## config.mk

```make
export PLATFORM = asap7
export DESIGN_NAME = return_stack
export DESIGN_NICKNAME = d
export VERILOG_FILES = /design/src/rtl/return_stack.sv
export SDC_FILE = /design/constraint.sdc
export NUM_CORES = 1
export LEC_CHECK = 0
export ABC_AREA = 1
export ABC_CLOCK_PERIOD_IN_PS = 1006
export BUFFER_PORTS_ARGS = -buffer_cell BUFx2_ASAP7_75t_R
export CORE_MARGIN = 1
export CORE_UTILIZATION = 57
export CORNER = BC
export DETAILED_ROUTE_END_ITERATION = 10
export PLACE_DENSITY_LB_ADDON = 0.1
export SLEW_MARGIN = 20
export SYNTH_ARGS = -nofsm -noshare
export SYNTH_HDL_FRONTEND = slang
export SYNTH_SLANG_ARGS = --single-unit
export TNS_END_PERCENT = 5
```

## constraint.sdc

```tcl
# times in ps, capacitances in fF
create_clock -name clock -period 1006 [get_ports clock]
set_input_delay 150.9 -clock clock [delete_from_list [all_inputs] [get_ports clock]]
set_output_delay 150.9 -clock clock [all_outputs]
set_load 0.5 [all_outputs]
```

## src/rtl/return_stack.sv

```systemverilog
`default_nettype none
// ============================================================================
// Module      : return_stack
// Description : Hardware return-address stack sitting beside the PC. A call
//               pushes the return address; a return pops it and the block
//               presents the address on `out` with a one-cycle `load` strobe
//               that drives the PC's in/load inputs directly.
//
// Parameters  : DEPTH - number of stack entries (power of two, >= 2)
//               WIDTH - address width (matches the PC width)
//
// Ports       : clock  in   system clock, rising-edge active
//               reset  in   asynchronous, active-high reset
//               push   in   store `in` on top of the stack this cycle
//               pop    in   remove top of stack this cycle
//               in     in   return address to push [WIDTH]
//               out    out  last popped address (to PC in) [WIDTH]
//               load   out  one-cycle strobe after an accepted pop (PC load)
//               count  out  number of valid entries [$clog2(DEPTH+1)]
//               empty  out  count == 0
//               full   out  count == DEPTH
//               err    out  sticky overflow/underflow flag
//
// Build macro : RETURN_STACK_WRAP_EN
//               undefined - a push while full is rejected and sets err.
//               defined   - storage is circular with a base pointer; a push
//                           while full overwrites the oldest entry, count
//                           saturates at DEPTH and err is not set. Underflow
//                           still sets err.
//
// Revision    : 1.0 - initial release
// ============================================================================
module return_stack #(
  parameter int DEPTH = 8,
  parameter int WIDTH = 16
) (
  input  logic                         clock,
  input  logic                         reset,
  input  logic                         push,
  input  logic                         pop,
  input  logic [WIDTH-1:0]             in,
  output logic [WIDTH-1:0]             out,
  output logic                         load,
  output logic [$clog2(DEPTH+1)-1:0]   count,
  output logic                         empty,
  output logic                         full,
  output logic                         err
);

  localparam int c_ptr_w = $clog2(DEPTH);
  localparam int c_cnt_w = $clog2(DEPTH + 1);

  localparam logic [c_ptr_w-1:0] c_ptr_one  = c_ptr_w'(1);
  localparam logic [c_cnt_w-1:0] c_cnt_one  = c_cnt_w'(1);
  localparam logic [c_cnt_w-1:0] c_cnt_full = c_cnt_w'(DEPTH);

  // --------------------------------------------------------------------------
  // State
  // --------------------------------------------------------------------------
  logic [WIDTH-1:0]   r_mem [DEPTH];
  logic [c_cnt_w-1:0] r_count;
  logic [WIDTH-1:0]   r_out;
  logic               r_load;
  logic               r_err;

  // --------------------------------------------------------------------------
  // Combinational decode
  // --------------------------------------------------------------------------
  logic               w_empty;
  logic               w_full;
  logic [c_ptr_w-1:0] w_base;
  logic [c_ptr_w-1:0] w_cnt_lo;
  logic [c_ptr_w-1:0] w_wr_idx;
  logic [c_ptr_w-1:0] w_top_idx;

  logic               w_mem_we;
  logic [c_ptr_w-1:0] w_mem_idx;
  logic [c_cnt_w-1:0] w_count_nxt;
  logic [WIDTH-1:0]   w_out_nxt;
  logic               w_load_nxt;
  logic               w_err_set;

`ifdef RETURN_STACK_WRAP_EN
  logic [c_ptr_w-1:0] r_base;
  logic               w_base_adv;

  assign w_base = r_base;
`else
  // Without wrap the stack always starts at entry 0.
  assign w_base = '0;
`endif

  assign w_empty = (r_count == '0);
  assign w_full  = (r_count == c_cnt_full);

  // Physical slot addressing. When count == DEPTH the low bits of count are
  // zero, so w_wr_idx lands on the base (the oldest entry) and w_top_idx on
  // base-1 (the newest entry); both wrap naturally in c_ptr_w bits.
  always_comb begin
    w_cnt_lo  = r_count[c_ptr_w-1:0];
    w_wr_idx  = w_base + w_cnt_lo;
    w_top_idx = w_wr_idx - c_ptr_one;
  end

  always_comb begin
    w_mem_we    = 1'b0;
    w_mem_idx   = w_wr_idx;
    w_count_nxt = r_count;
    w_out_nxt   = r_out;
    w_load_nxt  = 1'b0;
    w_err_set   = 1'b0;
`ifdef RETURN_STACK_WRAP_EN
    w_base_adv  = 1'b0;
`endif

    if (push && pop) begin
      // Combined call/return: always yields an address, never an error.
      w_load_nxt = 1'b1;
      if (w_empty) begin
        // Nothing stored: forward the pushed address straight through.
        w_out_nxt = in;
      end else begin
        // Replace the top entry; count is unchanged.
        w_out_nxt = r_mem[w_top_idx];
        w_mem_we  = 1'b1;
        w_mem_idx = w_top_idx;
      end
    end else if (push) begin
      if (!w_full) begin
        w_mem_we    = 1'b1;
        w_mem_idx   = w_wr_idx;
        w_count_nxt = r_count + c_cnt_one;
      end else begin
`ifdef RETURN_STACK_WRAP_EN
        // Overwrite the oldest entry (at the base) and advance the base so
        // the new value becomes the top; count stays saturated.
        w_mem_we   = 1'b1;
        w_mem_idx  = w_wr_idx;
        w_base_adv = 1'b1;
`else
        w_err_set  = 1'b1;
`endif
      end
    end else if (pop) begin
      if (!w_empty) begin
        w_out_nxt   = r_mem[w_top_idx];
        w_count_nxt = r_count - c_cnt_one;
        w_load_nxt  = 1'b1;
      end else begin
        w_err_set = 1'b1;
      end
    end
  end

  // --------------------------------------------------------------------------
  // Storage
  // --------------------------------------------------------------------------
  always_ff @(posedge clock or posedge reset) begin
    if (reset) begin
      for (int i = 0; i < DEPTH; i++) begin
        r_mem[i] <= '0;
      end
    end else if (w_mem_we) begin
      r_mem[w_mem_idx] <= in;
    end
  end

`ifdef RETURN_STACK_WRAP_EN
  always_ff @(posedge clock or posedge reset) begin
    if (reset) begin
      r_base <= '0;
    end else if (w_base_adv) begin
      r_base <= r_base + c_ptr_one;
    end
  end
`endif

  // --------------------------------------------------------------------------
  // Control / output registers
  // --------------------------------------------------------------------------
  always_ff @(posedge clock or posedge reset) begin
    if (reset) begin
      r_count <= '0;
      r_out   <= '0;
      r_load  <= 1'b0;
      r_err   <= 1'b0;
    end else begin
      r_count <= w_count_nxt;
      r_out   <= w_out_nxt;
      r_load  <= w_load_nxt;
      r_err   <= r_err | w_err_set;
    end
  end

  assign out   = r_out;
  assign load  = r_load;
  assign count = r_count;
  assign empty = w_empty;
  assign full  = w_full;
  assign err   = r_err;

endmodule
`default_nettype wire
```

==> reports/metrics.yaml, run 1 <==
setup_violations: 0
finalHoldViolations: 0
worstPathRequired_ps: 1053
place_congestion: 0.571
synth-seq-cells: 150
hold_buffers: 0
critPathMaxFanout: 34
yosys_warnings: 1
postCtsSetupBuffers: 0
die_width_um: 17.7
multi_input_area_sq_um: 70.2
cp-start-kind: "flip-flop"
cp_top_family: "simple AND/OR/NAND/NOR gates"
critPathBufInv: 2
syn_inst: 1037
place_area_sq_um: 149
peakVddDrop_uv: 3430
cts_tree: "built"
cp_cell_sequence: "BUFx3 -> NOR2x1 -> NOR2x2 -> OAI21x1 -> NAND2x2 -> INVx2 -> NAND2x2 -> OAI21x1"
first_pass_iters: 4
core_area_sq_um: 246
p_leak_nw: 64.0
slowest_delay_ps: 100
htree_levels: 4
crit_slowest_cell: "NOR2x1"
fin_total_pwr_mw: 1.54
fp.dieH_um: 17.7
pre_cts_ws_ps: 491
timing.fmax_mhz: 1880
ys_seq_area_frac: 0.402
final_util: 0.627
setup_ws_ps: 474
yosysUniqueCellTypes: 26
grt_max_degree: 91
drc: 0
netlist_area_sq_um: 141
insertion_delay_ps: 63
area_growth_pct: 9.21
numClockSinks: 150
root_buffer: "BUFx4"
cts_buffer_depth: 2
maxCapViolCount: 0
drtAntennaViolNets: 0
grt_usage: 0.121
dpl.hpwl_um: 2130
cts_made_buffers: 17
die-area_sq_um: 315
cts_resized: 0
final-seq-area_sq_um: 56.9
setup-tns-final_ps: 0
criticalPathCategory: "flip-flop to flip-flop"
grt_pass1_vias: 8249
hold_class: "flip-flop to flip-flop"
status: "finished, final reports clean"
clkTransAtPathRegs_ps: 12
end_kind: "flip-flop"
drt_iter0_drc: 133
skew_ps: 4.42
insertedDiodeCount: 0
io_pins: 44
avgSynthCellArea_sq_um: 0.136
rsz0062_at_grt: "no"
final_layout_size_suffix_gt1_frac: 0.113
tightest_slew_ps: 244
route.vias.total: 9616
grt-ovfl-total: 0
nFillCells: 1414
placementRows: 58
fin_crit_ps: 532
relSlewSlack: 0.238
post_drt_wl_per_cell_um: 2.40
grt_pass1_wl_um: 4790
final.period_utilization: 0.529
fin_area_sq_um: 154
routed_via_density: 7.36
maxSlewViolCount: 0
floorplan.initialDensity: 0.574
power.density_nw_per_um2: 9970
drt-total-wl_um: 3140
portBuffers: 43
arrival_ps: 579
nNetsFinal: 1198
cells in the mapped netlist:
cell         number  area, sq um
OAI21x1         200         23.3
INVx1           178         7.79
DFFASRHQNx1     150         56.9
NOR2x1          104         9.10
AOI21x1          89         10.4
NAND2x1          84         7.35
BUFx2            60         4.37
NOR3x1           48         7.70
AO21x1           21         1.84
AND2x2           15         1.31
BUFx3            15         1.31
AOI22x1          12         1.75
NAND3x1          12         1.92
OA21x2           12         1.22
NAND2x2           8         1.17
OAI22x1           8         1.17
XOR2x2            5        0.802
NOR2x2            4        0.583
BUFx6f            3        0.437
BUFx4f            2        0.233
INVx2             2        0.117
AO22x1            1        0.131
AO32x1            1        0.117
FAx1              1        0.204
INVx4             1       0.0875
TIEHIx1           1       0.0437
per-layer routing:
layer	routed length (um)	GRT usage	vias up
M1	-	-	3415
M2	1250	0.325	5456
M3	1450	0.227	694
M4	391	0.0244	51
M5	46	0.0208	0
M6	0	0	0
M7	0	0	-
registers in the layout, summed over array words and instances (netlist names):
name / count
err: 1
out: 16
load: 1
r_mem: 128
count: 4
final timing paths:
check	startpoint	end	slack, ps	depth (start not counted)
min	out[3]	out[3]	39	1
min reg2reg	out[3]	out[3]	39	1
max reg2reg	count[0]	r_mem[1]	474	8
min in group asynchronous	reset	r_mem[8]	106	2
max	count[0]	r_mem[1]	474	8
max in group asynchronous	reset	r_mem[61]	786	4
placed cells by master (no fill, tap or decap):
cell type | netlist | layout
BUFx6f | 3 | 1
XOR2x2 | 5 | 5
BUFx2 | 60 | 43
INVx4 | 1 | 3
AO22x1 | 1 | 1
NAND2x2 | 8 | 10
INVx2 | 2 | 2
AND2x2 | 15 | 15
NOR2x1 | 104 | 103
NOR2x2 | 4 | 5
BUFx8 | 0 | 2
INVx3 | 0 | 4
NAND3x1 | 12 | 12
OA21x2 | 12 | 12
OAI21x1 | 200 | 200
INVx5 | 0 | 7
INVx1 | 178 | 177
BUFx12 | 0 | 1
BUFx10 | 0 | 16
AOI22x1 | 12 | 12
TIEHIx1 | 1 | 150
AO32x1 | 1 | 1
DFFASRHQNx1 | 150 | 150
NOR3x1 | 48 | 48
BUFx3 | 15 | 7
BUFx4 | 0 | 1
FAx1 | 1 | 1
AOI21x1 | 89 | 89
NAND2x1 | 84 | 82
OAI22x1 | 8 | 8
AO21x1 | 21 | 21
BUFx16f | 0 | 1
per-stage QoR:
stage | hold WS, ps | std cells
after floorplan | 36.8 | 1186
after global placement | 38.2 | 1273
after detailed placement | 38.8 | 1273
after CTS | 39.0 | 1305
after global routing | 40.0 | 1306
final | 38.7 | 1306
cells by family (layout without fill, tap and decap cells):
logic type / after synthesis / count (layout) / synth area share
AOI/OAI and AO/OA: 344 / 344 / 0.283
and+or+nand+nor: 275 / 275 / 0.206
buffers and inverters: 261 / 265 / 0.102
DFF: 150 / 150 / 0.402
xor gates and xnor gates: 5 / 5 / 0.00567
adders and majority gates: 1 / 1 / 0.00144
other: 1 / 150 / 0.000310
area by class of cell:
type,count,area share
tie cells,150,0.0425
multi-input cells,625,0.455
well taps,116,0.0219
inverters,181,0.0520
repair buffers,52,0.0273
clock buffers,20,0.0256
clock inverters,12,0.00718
flip-flops and latches,150,0.368
power by group:
group,internal [mW],switching [mW]
sequential,0.381,0.0792
clock,0.117,0.100
combinational,0.286,0.577
total,0.783,0.756
Note: power is estimated with default switching activity, not from simulation.
==> inputs of run 2 (changes only) <==
--- a/config.mk
+++ b/config.mk
@@ -5,8 +5,8 @@
 export SDC_FILE = /design/constraint.sdc
 export NUM_CORES = 1
 export LEC_CHECK = 0
-export ABC_AREA = 1
-export ABC_CLOCK_PERIOD_IN_PS = 1006
+export ABC_AREA = 0
+export ABC_CLOCK_PERIOD_IN_PS = 542
 export BUFFER_PORTS_ARGS = -buffer_cell BUFx2_ASAP7_75t_R
 export CORE_MARGIN = 1
 export CORE_UTILIZATION = 57
==> constraint.sdc (replaced) <==
# times in ps, capacitances in fF
create_clock -name clock -period 542 [get_ports clock]
set_input_delay 81.3 -clock clock [delete_from_list [all_inputs] [get_ports clock]]
set_output_delay 81.3 -clock clock [all_outputs]
set_load 0.5 [all_outputs]
==> run 2 against run 1 <==
Non-clock buffer count decreased by 1. Combinational power is 23% higher. Count of clock-buffer cells in the layout up 5. Die area decreased by 16%. Global-route usage shrank 1.1 points. Utilization is 2.1 points higher. Area after synthesis fell by 18%. Critical endpoint is now r_mem[100]. Clock skew shrank 0.82 ps. Register-to-register slack worse by 310 ps. Setup slack lost 310 ps. Flip-flop and latch count unchanged. Worst hold slack lost 14 ps.
==> reports/metrics.yaml, run 2 <==
status: "finished, final reports clean"  # unchanged
layout_common_cells: "150 x NAND2x1, 150 x DFFASRHQNx1, 150 x TIEHIx1"  # was 200 x OAI21x1, 177 x INVx1, 150 x DFFASRHQNx1, 150 x TIEHIx1, 103 x NOR2x1
yosysTopAreaCell: "DFFASRHQNx1"  # unchanged
dp_cells: 1002  # was 1,273
power_frac_comb: 0.446  # was 0.560
rr_endpoint: "r_mem[100]"  # was r_mem[1]
timing.fmax_mhz: 2630  # was 1880 MHz
cts_made_buffers: 17  # unchanged
relSlewSlack: 0.264  # was 0.238
crit_start: "count[1]"  # was count[0]
async_reset_ff_frac: 1.00  # unchanged
arrival_ps: 426  # was 579 ps
slowest_delay_ps: 81  # was 100 ps
criticalPathCategory: "flip-flop to flip-flop"  # unchanged
cp_cell_sequence: "INVx3 -> AND2x2 -> AO21x1 -> NAND3x2 -> OA21x2"  # was BUFx3 -> NOR2x1 -> NOR2x2 -> OAI21x1 -> NAND2x2 -> INVx2 -> NAND2x2 -> OAI21x1
drt-total-wl_um: 2350  # was 3140 um
tightest_slew_ps: 236  # was 244 ps
portBuffers: 43  # unchanged
largest_reg_flops: 128  # unchanged
ys_seq_area_frac: 0.493  # was 0.402
htree_levels: 4  # unchanged
end_kind: "flip-flop"  # unchanged
crit_slowest_cell: "NAND3x2"  # was NOR2x1
netlist_area_sq_um: 115  # was 141 sq um
placementRows: 52  # was 58
floorplan.initialDensity: 0.580  # was 0.574
io_pins: 44  # unchanged
syn_inst: 769  # was 1,037
postCtsSetupBuffers: 0  # unchanged
p_leak_nw: 62.7  # was 64.0 nW
yosysUniqueCellTypes: 37  # was 26
core_area_sq_um: 199  # was 246 sq um
p_int_mw: 1.55  # was 0.783 mW
finalHoldViolations: 0  # unchanged
root_buffer: "BUFx4"  # unchanged
max_flop_register: "r_mem"  # unchanged
maxCapViolCount: 0  # unchanged
avgSynthCellArea_sq_um: 0.150  # was 0.136 sq um
clockPowerShare: 0.181  # was 0.141
nFillCells: 1036  # was 1,414
r2r_cells: 5  # was 8
cts_resized: 0  # unchanged
cts_buffer_depth: 2  # unchanged
swShare: 0.348  # was 0.491
cp_top_family: "simple AND/OR/NAND/NOR gates"  # unchanged
fin_crit_ps: 380  # was 532 ps
numClockSinks: 150  # unchanged
cp-start-kind: "flip-flop"  # unchanged
p_sw_mw: 0.827  # was 0.756 mW
final_layout_size_suffix_gt1_frac: 0.300  # was 0.113
yosys-top-cells-area: "DFFASRHQNx1 49%, OA21x2 12%, NAND2x1 11%"  # was DFFASRHQNx1 40%, OAI21x1 17%, AOI21x1 7.3%
final_util: 0.648  # was 0.627
yosysTopAreaCellShare: 0.493  # was 0.402
fp.dieH_um: 16.2  # was 17.7 um
reg2reg_slack_ps: 162  # was 474 ps
setup-tns-final_ps: 0  # unchanged
routed_via_density: 7.56  # was 7.36
nNetsFinal: 938  # was 1,198
drt_iter0_drc: 231  # was 133
place_congestion: 0.576  # was 0.571
grt_max_degree: 44  # was 91
final_cells: 1034  # was 1,306
grt_pass1_wl_um: 3700  # was 4790 um
grt_pass1_vias: 6933  # was 8,249
die_width_um: 16.2  # was 17.7 um
critPathBufInv: 1  # was 2
worstPathRequired_ps: 589  # was 1053 ps
first_pass_iters: 4  # unchanged
route.vias.total: 7816  # was 9,616
peakVddDrop_uv: 4590  # was 3430 uV
yosys_warnings: 1  # unchanged
critPathMaxFanout: 38  # was 34
dpl.hpwl_um: 1590  # was 2130 um
final.period_utilization: 0.700  # was 0.529
insertedDiodeCount: 0  # unchanged
r2r-start: "count[1]"  # was count[0]
synth-seq-cells: 150  # unchanged
power.density_nw_per_um2: 18400  # was 9970 nW/um^2
p_seq_frac: 0.373  # was 0.299
rsz0062_at_grt: "no"  # unchanged
synth_top_flop_cell: "DFFASRHQNx1"  # unchanged
insertion_delay_ps: 63  # about the same
die-area_sq_um: 263  # was 315 sq um
drc: 0  # unchanged
skew_ps: 3.60  # was 4.42 ps
grt-ovfl-total: 0  # unchanged
cts_tree: "built"  # unchanged
fin_total_pwr_mw: 2.37  # was 1.54 mW
yosys-top-cells-count: "150 x DFFASRHQNx1, 150 x NAND2x1, 135 x OA21x2"  # was 200 x OAI21x1, 178 x INVx1, 150 x DFFASRHQNx1
whs_ps: 24.7  # was 38.7 ps
hold_buffers: 0  # unchanged
post_drt_wl_per_cell_um: 2.27  # was 2.40 um
clkTransAtPathRegs_ps: 12  # about the same
drtAntennaViolNets: 0  # unchanged
area_growth_pct: 11.7  # was 9.21%
maxSlewViolCount: 0  # unchanged
grt_usage: 0.110  # was 0.121
setup_violations: 0  # unchanged
hold_class: "input pin to async pin"  # was flip-flop to flip-flop
[run 2: worst max path at each step]
stage	slack, ps	endpoint	depth (start not counted)
after detailed placement	174	r_mem[102]	5
after global routing	156	r_mem[102]	5
final	162	r_mem[100]	5
after global placement	181	r_mem[102]	5
after CTS	172	r_mem[103]	5
after floorplan	180	count[0]	1
[run 2: power by group through the flow]
stage | clock network (mW) | logic [mW] | registers (mW)
after global routing | 0.443 | 1.11 | 0.896
after CTS | 0.431 | 1.06 | 0.885
after floorplan | 0 | 0.983 | 0.857
after global placement | 0 | 1.04 | 0.891
final | 0.429 | 1.06 | 0.885
after detailed placement | 0 | 1.05 | 0.892
[run 2: final cells by class]
class | count | area (sq um) | area share
inverters | 51 | 2.32 | 0.0180
tie cells | 150 | 6.56 | 0.0509
repair buffers | 51 | 4.30 | 0.0334
clock inverters | 7 | 0.642 | 0.00498
clock buffers | 25 | 4.90 | 0.0380
well taps | 104 | 3.03 | 0.0235
flip-flops and latches | 150 | 56.9 | 0.441
multi-input cells | 496 | 50.2 | 0.390
[run 2: per-layer routing]
metal | vias up | GRT usage | wire, um | share of wire
M7 | - | 0 | 0 | 0
M6 | 0 | 0 | 0 | 0
M5 | 0 | 0.0220 | 31 | 0.013
M4 | 35 | 0.0324 | 330 | 0.14
M3 | 602 | 0.200 | 1080 | 0.46
M2 | 4433 | 0.290 | 902 | 0.38
M1 | 2746 | - | - | -
[run 2: logic make-up (layout without fill, tap and decap cells)]
family	Yosys count	count (layout)	synth area share
flip-flops	150	150	0.493
adder cells (fa/ha/maj)	1	1	0.00177
AND/OR/NAND/NOR	223	223	0.175
AO/OA/AOI/OAI	267	267	0.252
other	1	150	0.000379
buffers and inverters	122	134	0.0711
XOR/XNOR	5	5	0.00721
[run 2: stage by stage]
step | instance area [sq um] | setup slack, ps
finish | 129 | 162
CTS | 129 | 172
global route | 129 | 156
floorplan | 122 | 180
global placement | 123 | 181
detailed placement | 123 | 174
==> inputs of run 3 (changes only) <==
--- a/config.mk
+++ b/config.mk
@@ -5,8 +5,8 @@
 export SDC_FILE = /design/constraint.sdc
 export NUM_CORES = 1
 export LEC_CHECK = 0
-export ABC_AREA = 0
-export ABC_CLOCK_PERIOD_IN_PS = 542
+export ABC_AREA = 1
+export ABC_CLOCK_PERIOD_IN_PS = 360
 export BUFFER_PORTS_ARGS = -buffer_cell BUFx2_ASAP7_75t_R
 export CORE_MARGIN = 1
 export CORE_UTILIZATION = 57
==> constraint.sdc (replaced) <==
# times in ps, capacitances in fF
create_clock -name clock -period 360 [get_ports clock]
set_input_delay 54 -clock clock [delete_from_list [all_inputs] [get_ports clock]]
set_output_delay 54 -clock clock [all_outputs]
set_load 0.5 [all_outputs]
==> run 3 against run 2 <==
Die area rose by 20%. Non-clock buffer count rose by 22. Via count is 22% higher. Clock skew up 3.2 ps. Sequential power up 41%. Worst hold slack worse by 16 ps. First-iteration DRC count is 13% higher. Critical path depth up 2. Largest power group unchanged. Fmax is 7.9% higher.
==> reports/metrics.yaml, run 3 (synthesis gave the netlist of run 1 again) <==
max_flop_register: "r_mem"  # unchanged
drt-total-wl_um: 3100  # was 2350 um
power.density_nw_per_um2: 27300  # was 18,400 nW/um^2
p_leak_nw: 66.0  # was 62.7 nW
finalHoldViolations: 0  # unchanged
cts_resized: 0  # unchanged
largest_reg_flops: 128  # unchanged
setup_ws_ps: 8.40  # was 162 ps
power_frac_comb: 0.570  # was 0.446
grt_pass1_vias: 8314  # was 6,933
setup_violations: 0  # unchanged
grt_usage: 0.121  # was 0.110
drc: 0  # unchanged
cp_cell_sequence: "AND2x2 -> AOI21x1 -> AOI21x1 -> NAND2x2 -> BUFx6f -> OAI21x1 -> OAI21x1"  # was INVx3 -> AND2x2 -> AO21x1 -> NAND3x2 -> OA21x2
fin_crit_ps: 352  # was 380 ps
first_pass_iters: 4  # unchanged
final_layout_size_suffix_gt1_frac: 0.128  # was 0.300
wl_m4_um: 326  # was 330 um
placementRows: 58  # was 52
arrival_ps: 405  # was 426 ps
timing.fmax_mhz: 2840  # was 2630 MHz
cts_tree: "built"  # unchanged
wl_m2_um: 1290  # was 902 um
maxCapViolCount: 0  # unchanged
p_sw_mw: 2.14  # was 0.827 mW
postCtsSetupBuffers: 0  # unchanged
place_congestion: 0.597  # was 0.576
insertion_delay_ps: 67  # was 63 ps
nNetsFinal: 1219  # was 938
relSlewSlack: 0.182  # was 0.264
layout_common_cells: "200 x OAI21x1, 177 x INVx1, 150 x DFFASRHQNx1, 150 x TIEHIx1, 103 x NOR2x1"  # was 150 x NAND2x1, 150 x DFFASRHQNx1, 150 x TIEHIx1
nFillCells: 1360  # was 1,036
setup-tns-final_ps: 0  # unchanged
root_buffer: "BUFx4"  # unchanged
routed_via_density: 7.18  # was 7.56
htree_levels: 4  # unchanged
p_int_mw: 2.17  # was 1.55 mW
grt_pass1_wl_um: 4790  # was 3700 um
skew_ps: 6.76  # was 3.60 ps
clockPowerShare: 0.139  # was 0.181
die_width_um: 17.7  # was 16.2 um
cts_buffer_depth: 2  # unchanged
p_seq_frac: 0.291  # was 0.373
insertedDiodeCount: 0  # unchanged
final_util: 0.641  # was 0.648
fp.dieH_um: 17.7  # was 16.2 um
grt-ovfl-total: 0  # unchanged
io_pins: 44  # unchanged
die-area_sq_um: 315  # was 263 sq um
peakVddDrop_uv: 9970  # was 4590 uV
end_kind: "flip-flop"  # unchanged
swShare: 0.496  # was 0.348
post_drt_wl_per_cell_um: 2.34  # was 2.27 um
area_growth_pct: 11.7  # about the same
pre_cts_ws_ps: 45.5  # was 174 ps
drt_iter0_drc: 262  # was 231
slowest_delay_ps: 66  # was 81 ps
top_layer_used: "M6"  # was M5
status: "finished, final reports clean"  # unchanged
fin_area_sq_um: 158  # was 129 sq um
layout_commonest_cell: "OAI21x1"
final.period_utilization: 0.977  # was 0.700
rsz0062_at_grt: "no"  # unchanged
crit_slowest_cell: "DFFASRHQNx1"  # was NAND3x2
clkTransAtPathRegs_ps: 17  # was 12 ps
numClockSinks: 150  # unchanged
criticalPathCategory: "flip-flop to flip-flop"  # unchanged
cts_made_buffers: 17  # unchanged
core_area_sq_um: 246  # was 199 sq um
critPathMaxFanout: 64  # was 38
dpl.hpwl_um: 2230  # was 1590 um
cp-start-kind: "flip-flop"  # unchanged
tightest_slew_ps: 262  # was 236 ps
drtAntennaViolNets: 0  # unchanged
place_area_sq_um: 151  # was 123 sq um
route.vias.total: 9525  # was 7,816
hold_class: "input pin to flip-flop"  # was input pin to async pin
maxSlewViolCount: 0  # unchanged
hold_buffers: 0  # unchanged
floorplan.initialDensity: 0.574  # was 0.580
grt_max_degree: 65  # was 44
worstPathRequired_ps: 414  # was 589 ps
portBuffers: 43  # unchanged
wl_m3_um: 1450  # was 1080 um
==> run 3: per-stage QoR <==
| stage | std cells | total power [mW] | hold slack, ps |
|---|---|---|---|
| after floorplan | 1186 | 3.41 | 36.8 |
| after global placement | 1295 | 3.70 | 38.3 |
| after detailed placement | 1295 | 3.72 | 38.7 |
| after CTS | 1326 | 4.31 | 8.96 |
| after global routing | 1326 | 4.46 | 7.07 |
| final | 1326 | 4.31 | 8.94 |
==> run 3: cell type report <==
type                    instances  area [sq um]  area share
multi-input cells             625          70.2       0.445
tie cells                     150          6.56      0.0416
well taps                     116          3.38      0.0214
repair buffers                 73          6.17      0.0391
clock inverters                14          3.19      0.0202
clock buffers                  17          3.37      0.0213
flip-flops and latches        150          56.9       0.360
inverters                     181          8.02      0.0508
==> run 3: final timing paths <==
check                          from         to  slack [ps]  depth (start not counted)
setup / recovery           count[1]  r_mem[53]           8                          7
hold / removal                in[9]  r_mem[73]           9                          3
setup reg to reg           count[1]  r_mem[53]           8                          7
hold reg to reg              out[3]     out[3]          39                          1
max in group asynchronous     reset  r_mem[48]         249                          3
min in group asynchronous     reset   r_mem[8]          14                          2
==> run 3: critical path: cells and delay by family, from the launching register on <==
kind | cells | cell delay, ps
AOI/OAI and AO/OA | 4 | 110
DFF | 1 | 66
and+or+nand+nor | 2 | 62
buffers and inverters | 1 | 21
==> run 3: per-layer routing <==
layer / GRT usage / vias up
M4: 0.0264 / 40
M2: 0.331 / 5424
M3: 0.225 / 603
M6: 0 / 0
M1: - / 3456
M7: 0 / -
M5: 0.0141 / 2
==> run 3: power groups by stage <==
stage               Sequential, mW  Clock, mW  Combinational [mW]
floorplan                     1.23          0                2.18
global placement              1.27          0                2.44
detailed placement            1.27          0                2.45
CTS                           1.25      0.600                2.45
global route                  1.27      0.618                2.57
finish                        1.25      0.598                2.46
